File: src/rtl/mmio_fact_unit.sv
// mmio_fact_unit
//   Memory-mapped iterative factorial accelerator on the data-memory bus.
//   It decodes a 16-byte register window at BASE_ADDR and keeps window
//   stores away from data memory. Loads that hit the window return a unit
//   register, and all other loads return data-memory read data.
//
//   Register map (select = a[3:2], a[1:0] ignored):
//     0 N      RW  4-bit operand, zero-extended on read
//     1 GO     WO  store with wd[0]=1 starts a computation, reads 0
//     2 STATUS RO  {30'b0, err, done}
//     3 RESULT RO  accumulator (intermediate value while busy)
//
//   Ports:
//     clk     system clock, rising edge
//     rst     synchronous active-high reset
//     we      core store enable
//     a       core byte address
//     wd      core store data
//     rd_dm   data-memory read data
//     we_mem  store enable forwarded to data memory
//     rd      read data returned to the core
//     hit     access targets the register window
module mmio_fact_unit #(
  parameter logic [31:0] BASE_ADDR = 32'h0000_0800
) (
  input  logic        clk,
  input  logic        rst,
  input  logic        we,
  input  logic [31:0] a,
  input  logic [31:0] wd,
  input  logic [31:0] rd_dm,
  output logic        we_mem,
  output logic [31:0] rd,
  output logic        hit
);

  typedef enum logic [1:0] {
    IDLE = 2'd0,
    BUSY = 2'd1,
    DONE = 2'd2
  } state_t;

  state_t      state_q, state_d;
  logic [3:0]  n_reg, n_d;
  logic [3:0]  cnt, cnt_d;
  logic [31:0] acc, acc_d;
  logic        done, done_d;
  logic        err, err_d;

  logic [1:0]  sel;
  logic        wr_n, wr_go;

  // Byte lanes and the upper store-data bits carry no meaning for this unit.
  logic        unused_bits;
  assign unused_bits = ^{a[1:0], wd[31:4], BASE_ADDR[3:0]};

  assign hit    = (a[31:4] == BASE_ADDR[31:4]);
  assign sel    = a[3:2];
  assign we_mem = we & ~hit;
  assign wr_n   = we & hit & (sel == 2'd0);
  assign wr_go  = we & hit & (sel == 2'd1) & wd[0];

  always_comb begin
    rd = rd_dm;
    if (hit) begin
      case (sel)
        2'd0:    rd = {28'd0, n_reg};
        2'd1:    rd = 32'd0;
        2'd2:    rd = {30'd0, err, done};
        default: rd = acc;
      endcase
    end
  end

  always_comb begin
    state_d = state_q;
    n_d     = n_reg;
    cnt_d   = cnt;
    acc_d   = acc;
    done_d  = done;
    err_d   = err;
    case (state_q)
      BUSY: begin
        // N and GO stores are dropped while a computation is running.
        if (cnt <= 4'd1) begin
          done_d  = 1'b1;
          state_d = DONE;
        end else begin
          acc_d = acc * {28'd0, cnt};
          cnt_d = cnt - 4'd1;
        end
      end
      default: begin
        if (wr_n) begin
          n_d = wd[3:0];
        end
        if (wr_go) begin
          // 13! no longer fits in 32 bits, so report it immediately.
          if (n_reg <= 4'd12) begin
            cnt_d   = n_reg;
            acc_d   = 32'd1;
            done_d  = 1'b0;
            err_d   = 1'b0;
            state_d = BUSY;
          end else begin
            acc_d   = 32'd0;
            err_d   = 1'b1;
            done_d  = 1'b1;
            state_d = DONE;
          end
        end
      end
    endcase
  end

  always_ff @(posedge clk) begin
    if (rst) begin
      state_q <= IDLE;
      n_reg   <= 4'd0;
      cnt     <= 4'd0;
      acc     <= 32'd0;
      done    <= 1'b0;
      err     <= 1'b0;
    end else begin
      state_q <= state_d;
      n_reg   <= n_d;
      cnt     <= cnt_d;
      acc     <= acc_d;
      done    <= done_d;
      err     <= err_d;
    end
  end

endmodule
File: config.mk
export PLATFORM = asap7
export DESIGN_NAME = mmio_fact_unit
export DESIGN_NICKNAME = d
export VERILOG_FILES = /design/src/rtl/mmio_fact_unit.sv
export SDC_FILE = /design/constraint.sdc
export NUM_CORES = 1
export LEC_CHECK = 0
export ABC_AREA = 0
export BUFFER_PORTS_ARGS = -buffer_cell BUFx2_ASAP7_75t_R
export CAP_MARGIN = 20
export CORE_ASPECT_RATIO = 0.75
export CORE_MARGIN = 2
export CORE_UTILIZATION = 45
export CORNER = TC
export DETAILED_ROUTE_END_ITERATION = 8
export HOLD_SLACK_MARGIN = 3.0
export PLACE_DENSITY_LB_ADDON = 0.2
export SLEW_MARGIN = 0
export SYNTH_ARGS = -nofsm -noshare
export SYNTH_HDL_FRONTEND = slang
export SYNTH_SLANG_ARGS = --single-unit
File: constraint.sdc
# times in ps, capacitances in fF
create_clock -name clk -period 889 [get_ports clk]
set_input_delay 44.45 -clock clk [delete_from_list [all_inputs] [get_ports clk]]
set_output_delay 44.45 -clock clk [all_outputs]
set_load 5 [all_outputs]
==> results of run 1 <==
-- power breakdown --
part           internal, mW    switching, mW  total (mW)
registers            0.0568  0.0000000000181      0.0568
logic               0.00813          0.00968      0.0179
clock network        0.0272           0.0219      0.0491
-- placed cells by master (no fill, tap or decap), types with 3 or more instances in the layout --
cell type and count:
AND4x1 5, AO21x1 47, OA221x2 3, OR2x2 52
OAI22x1 31, NOR2x1 117, OR4x1 21, FAx1 55
OAI21x1 5, BUFx2 104, XNOR2x1 3, AND2x2 38
OR3x1 46, XOR2x2 25, OA21x2 44, BUFx3 6
AOI21x1 3, OA22x2 5, INVx1 95, NAND2x1 29
DFFHQNx1 41, AND3x1 6, NOR3x1 3, BUFx4 5
MAJx2 32, XNOR2x2 46, OR5x1 6, OA211x2 11
-- metrics by stage --
| stage | instances | utilization (%) | hold WS, ps | setup WS, ps | cell area, µm² |
|---|---|---|---|---|---|
| finish | 994 | 49.65 | 12.15 | 206.1 | 104.2 |
| global route | 994 | 49.65 | 8.690 | 186.5 | 104.2 |
| CTS | 994 | 49.65 | 10.39 | 205.6 | 104.2 |
| detailed placement | 985 | 49.03 | 62.25 | 214.0 | 102.9 |
| global placement | 985 | 49.03 | 61.65 | 219.7 | 102.9 |
| floorplan | 848 | - | 57.58 | 250.7 | 97.07 |
-- synth_stat cells, drive strengths merged (3+ instances only) --
cell / n / area share, %
AND3: 6 / 0.54
OAI21: 5 / 0.60
OA211: 11 / 1.3
OA22: 5 / 0.75
OR4: 21 / 2.2
INV: 95 / 4.3
BUF: 64 / 5.1
AND4: 5 / 0.53
OA221: 3 / 0.72
MAJ: 32 / 4.3
NOR2: 117 / 11
OR5: 6 / 0.72
AOI21: 3 / 0.36
OR2: 52 / 4.7
OAI22: 31 / 4.7
NOR3: 3 / 0.50
XOR2: 26 / 4.3
NAND2: 29 / 2.6
XNOR2: 49 / 8.1
DFFHQN: 43 / 13
FA: 55 / 12
AND2: 39 / 3.6
AO21: 47 / 4.2
OR3: 46 / 4.1
OA21: 44 / 4.6
-- layout make-up --
| class | instances | area share (%) |
|---|---|---|
| well taps | 92 | 2.574 |
| repair buffers | 110 | 7.848 |
| clock buffers | 8 | 1.175 |
| multi-input cells | 646 | 72.36 |
| inverters | 95 | 3.987 |
| flip-flops and latches | 43 | 12.06 |
-- cells by family (layout without fill, tap and decap cells) --
group / Yosys count / in the layout / synth area share (%)
AOI/OAI and AO/OA: 158 / 158 / 18.95
DFF: 43 / 43 / 12.92
and+or+nand+nor: 326 / 326 / 30.38
adders and majority gates: 87 / 87 / 15.89
xor gates and xnor gates: 75 / 75 / 12.45
buffers and inverters: 159 / 213 / 9.402
-- routing by layer --
metal	wire length (µm)	global-route usage, %
M4	230	1.906
M7	0	0
M2	1002	20.68
M5	45	1.411
M6	0	0
M3	916	12.77
-- final timing paths --
| check | to | slack (ps) | cells after the start |
|---|---|---|---|
| min reg2reg | acc[30]$_SDFFE_PP0P_ | 62 | 1 |
| max | acc[27]$_SDFFE_PP0P_ | 206 | 12 |
| max reg2reg | acc[27]$_SDFFE_PP0P_ | 206 | 12 |
| min | n_reg[1]$_SDFFE_PP0P_ | 12 | 2 |
-- critical path, stage by stage, from the launching register on --
cell      delay (ps)
DFFHQNx1         135
NOR2x1            44
FAx1              53
INVx1             20
FAx1             123
XNOR2x2           54
OR4x1             50
OR3x1             45
OA221x2           41
OA21x2            24
OA31x2            26
XOR2x2            27
OAI22x1           14
==> impl_metrics.tcl, run 1 <==
set metrics [dict create \
    syn_avg_cell_area_um2 0.1145 \
    gp_congestion 0.5665 \
    r2r-start "cnt[3]$_SDFFE_PP0P_" \
    status "finished clean" \
    hp-class "in2reg" \
    antenna_left 0 \
    fillerInstances 1172 \
    yosysWarnings 1 \
    ir_drop_v 0.0006497 \
    period_minus_slack_ps 682.9 \
    syn_nets 1002 \
    cts_setup_buffers 0 \
    fp.dieW_um 20.96 \
    timing_worst_setup_path_type "reg2reg" \
    cap_viol_max_count 0 \
    multi_input_area_um2 75.41 \
    seq_area_um2 12.57 \
    pin_count 133 \
    finalClockSkew_ps 2.792 \
    grt_use_total_pct 7.536 \
    worst_ep_arrival_time_ps 729 \
    grt_max_degree 65 \
    clk_latency_ps 60 \
    coreArea_um2 209.9 \
    startpoint_type "flip-flop" \
    diodes 0 \
    setup_violations 0 \
    detailed_place_hpwl_um 1719 \
    post-route-period-util_pct 76.82 \
    htreeDepth 2 \
    wl_per_cell_um 2.207 \
    vias_per_cell 7.291 \
    tns_ps 0 \
    cts_tree "done" \
    drive_above_1_share_pct 42.13 \
    grt_setup_unrepaired "false" \
    report.final.slew_viol_count 0 \
    power_density_nw_per_um2 1188 \
    grt_pass1_wl_um 3466 \
    syn-instance-count 848 \
    cts_sinks 43 \
    yosysSeqAreaShare_pct 12.92 \
    fp.dieH_um 16.72 \
    relSlewSlack_pct 23.51 \
    async_flop_share_pct 0 \
    tightest_slew_ps 244.8 \
    finalHoldViolCount 0 \
    dieArea_um2 350.4 \
    critPathLaunch "cnt[3]$_SDFFE_PP0P_" \
    largest_reg_flops 32 \
    initial_utilization_pct 46.24 \
    hold_start "wd[1]" \
    fp-row-count 46 \
    first_pass_iters 4 \
    synthesis.area_um2 97.07 \
    vias 7247 \
    drt_iter0_drc 125 \
    clockBufferDepth 2 \
    root_buffer "BUFx4" \
    endpoint_kind "flip-flop" \
    yosysUniqueCellTypes 39 \
    power_mw 0.1238 \
    port_buffers 102 \
    max_freq_ghz 1.464 \
    routed_wl_um 2194 \
    cts_buffers 5 \
    grt_pass1_vias 6501 \
    synth_seq_cells 43 \
    syn_to_final_growth_pct 7.359 \
    critPathRequiredTime_ps 935 \
    cts_hold_buf 1 \
    synth_flop_cell "DFFHQNx1" \
    fin_nets 1055 \
    drc 0 \
    grt.overflow.total 0 \
    cts.clk_slew.worst_paths_ps 28 \
    power_leakage_nw 103.3 \
    cts_resized 0 \
    worstPathMaxFanout 18 \
]
Power figures use the tool's default switching activity.
==> run 2, diff against run 1 <==
==> constraint.sdc (replaced) <==
# times in ps, capacitances in fF
create_clock -name clk -period 700 [get_ports clk]
set_input_delay 35 -clock clk [delete_from_list [all_inputs] [get_ports clk]]
set_output_delay 35 -clock clk [all_outputs]
set_load 5 [all_outputs]
==> impl_metrics.tcl, run 2 (synthesis gave the netlist of run 1 again) <==
set metrics [dict create \
    grt_setup_unrepaired "false" \
    vias_per_cell 7.276 \
    max_freq_ghz 1.534 \
    antenna_left 0 \
    critPathRequiredTime_ps 748 \
    worstPathMaxFanout 16 \
    cts_resized 0 \
    drive_above_1_share_pct 42.51 \
    cts_buffers 5 \
    setup_violations 0 \
    finalClockSkew_ps 4.020 \
    grt_pass1_vias 6647 \
    initial_utilization_pct 46.24 \
    report.final.slew_viol_count 0 \
    hold_end "acc[0]$_SDFFE_PP0P_" \
    r2r-start "cnt[2]$_SDFFE_PP0P_" \
    clockBufferDepth 2 \
    status "finished clean" \
    cap_viol_max_count 0 \
    first_pass_iters 3 \
    cts_tree "done" \
    pin_count 133 \
    cts_setup_buffers 0 \
    power_mw 0.1716 \
    placed_area_um2 103.2 \
    fp.dieW_um 20.96 \
    diodes 0 \
    tightest_slew_ps 249.5 \
    timing_worst_setup_path_type "reg2reg" \
    final_area_um2 105.2 \
    clk_latency_ps 61 \
    cts.clk_slew.worst_paths_ps 30 \
    drt_iter0_drc 88 \
    power_density_nw_per_um2 1631 \
    cts_hold_buf 4 \
    startpoint_type "flip-flop" \
    grt_max_degree 65 \
    wl_per_cell_um 2.200 \
    grt_use_total_pct 7.622 \
    finalHoldViolCount 0 \
    drc 0 \
    final_cell_mix "NOR2x1 (117), BUFx2 (107), INVx1 (95)" \
    layout_commonest_cell "NOR2x1" \
    tns_ps 0 \
    power_leakage_nw 105.1 \
    fp-row-count 46 \
    hp-class "in2reg" \
    ir_drop_v 0.0009806 \
    cts_sinks 43 \
    fin_nets 1061 \
    worst_ep_arrival_time_ps 700 \
    syn_to_final_growth_pct 8.336 \
    grt.overflow.total 0 \
    port_buffers 102 \
    root_buffer "BUFx4" \
    relSlewSlack_pct 22.04 \
    fin_util_pct 50.10 \
    period_minus_slack_ps 652.1 \
    endpoint_kind "flip-flop" \
    fillerInstances 1133 \
    gp_congestion 0.5684 \
    fp.dieH_um 16.72 \
    hold_start "rst" \
    r2r-end "acc[27]$_SDFFE_PP0P_" \
    vias 7276 \
    routed_wl_um 2200 \
    grt_pass1_wl_um 3535 \
    r2r_cells 13 \
    dieArea_um2 350.4 \
    largest_reg_flops 32 \
    detailed_place_hpwl_um 1723 \
    coreArea_um2 209.9 \
    hold_depth 3 \
    post-route-period-util_pct 93.15 \
    htreeDepth 2 \
    r2r_slack_ps 48 \
]
## run 2: where the power goes
| group | total, mW | switching, mW | leakage [nW] | internal, mW |
|---|---|---|---|---|
| Combinational | 0.0231 | 0.0124 | 93.2 | 0.0106 |
| Clock | 0.0764 | 0.0291 | 2.34 | 0.0473 |
| Sequential | 0.0721 | 0.0000000000235 | 9.50 | 0.0721 |
## run 2: critical path: stages, from the launching register on
cell      delay, ps
DFFHQNx2         93
BUFx6f           40
NOR2x1           23
FAx1             43
INVx1            20
FAx1            130
XNOR2x2          55
OR4x1            49
OR3x1            45
OA221x2          41
OA21x2           24
OA31x2           27
XOR2x2           27
OAI22x1          13
## run 2: worst max-delay path by stage
stage	start	to	slack [ps]
6_report	cnt[2]$_SDFFE_PP0P_	acc[27]$_SDFFE_PP0P_	48
4_1_cts	cnt[2]$_SDFFE_PP0P_	acc[27]$_SDFFE_PP0P_	50
3_5_place_dp	cnt[2]$_SDFFE_PP0P_	acc[27]$_SDFFE_PP0P_	55
3_3_place_gp	cnt[2]$_SDFFE_PP0P_	acc[27]$_SDFFE_PP0P_	58
2_1_floorplan	cnt[1]$_SDFFE_PP0P_	acc[27]$_SDFFE_PP0P_	62
5_1_grt	cnt[2]$_SDFFE_PP0P_	acc[27]$_SDFFE_PP0P_	25
## run 2: metal layers
layer	up-vias	global-route usage, %	wire (µm)
M6	0	0	0
M1	2770	-	-
M5	0	1.479	55
M4	53	1.883	250
M3	402	12.97	902
M2	4051	20.83	991
M7	-	0	0
## run 2: area by class of cell
type	count	area [µm²]	share of cell area (%)
Sequential cell	43	12.57	11.95
Multi-Input combinational cell	646	75.41	71.70
Inverter	95	4.155	3.951
Clock buffer	8	1.589	1.511
Timing Repair Buffer	116	8.763	8.332
Tap cell	92	2.683	2.551
## run 2: through the flow
stage	setup slack [ps]	hold slack, ps	std cells
after floorplan	61.70	54.40	848
after global placement	57.62	58.46	987
after detailed placement	55.48	57.71	987
after CTS	50.10	3.892	999
after global routing	25.39	9.889	1000
final	47.94	11.74	1000
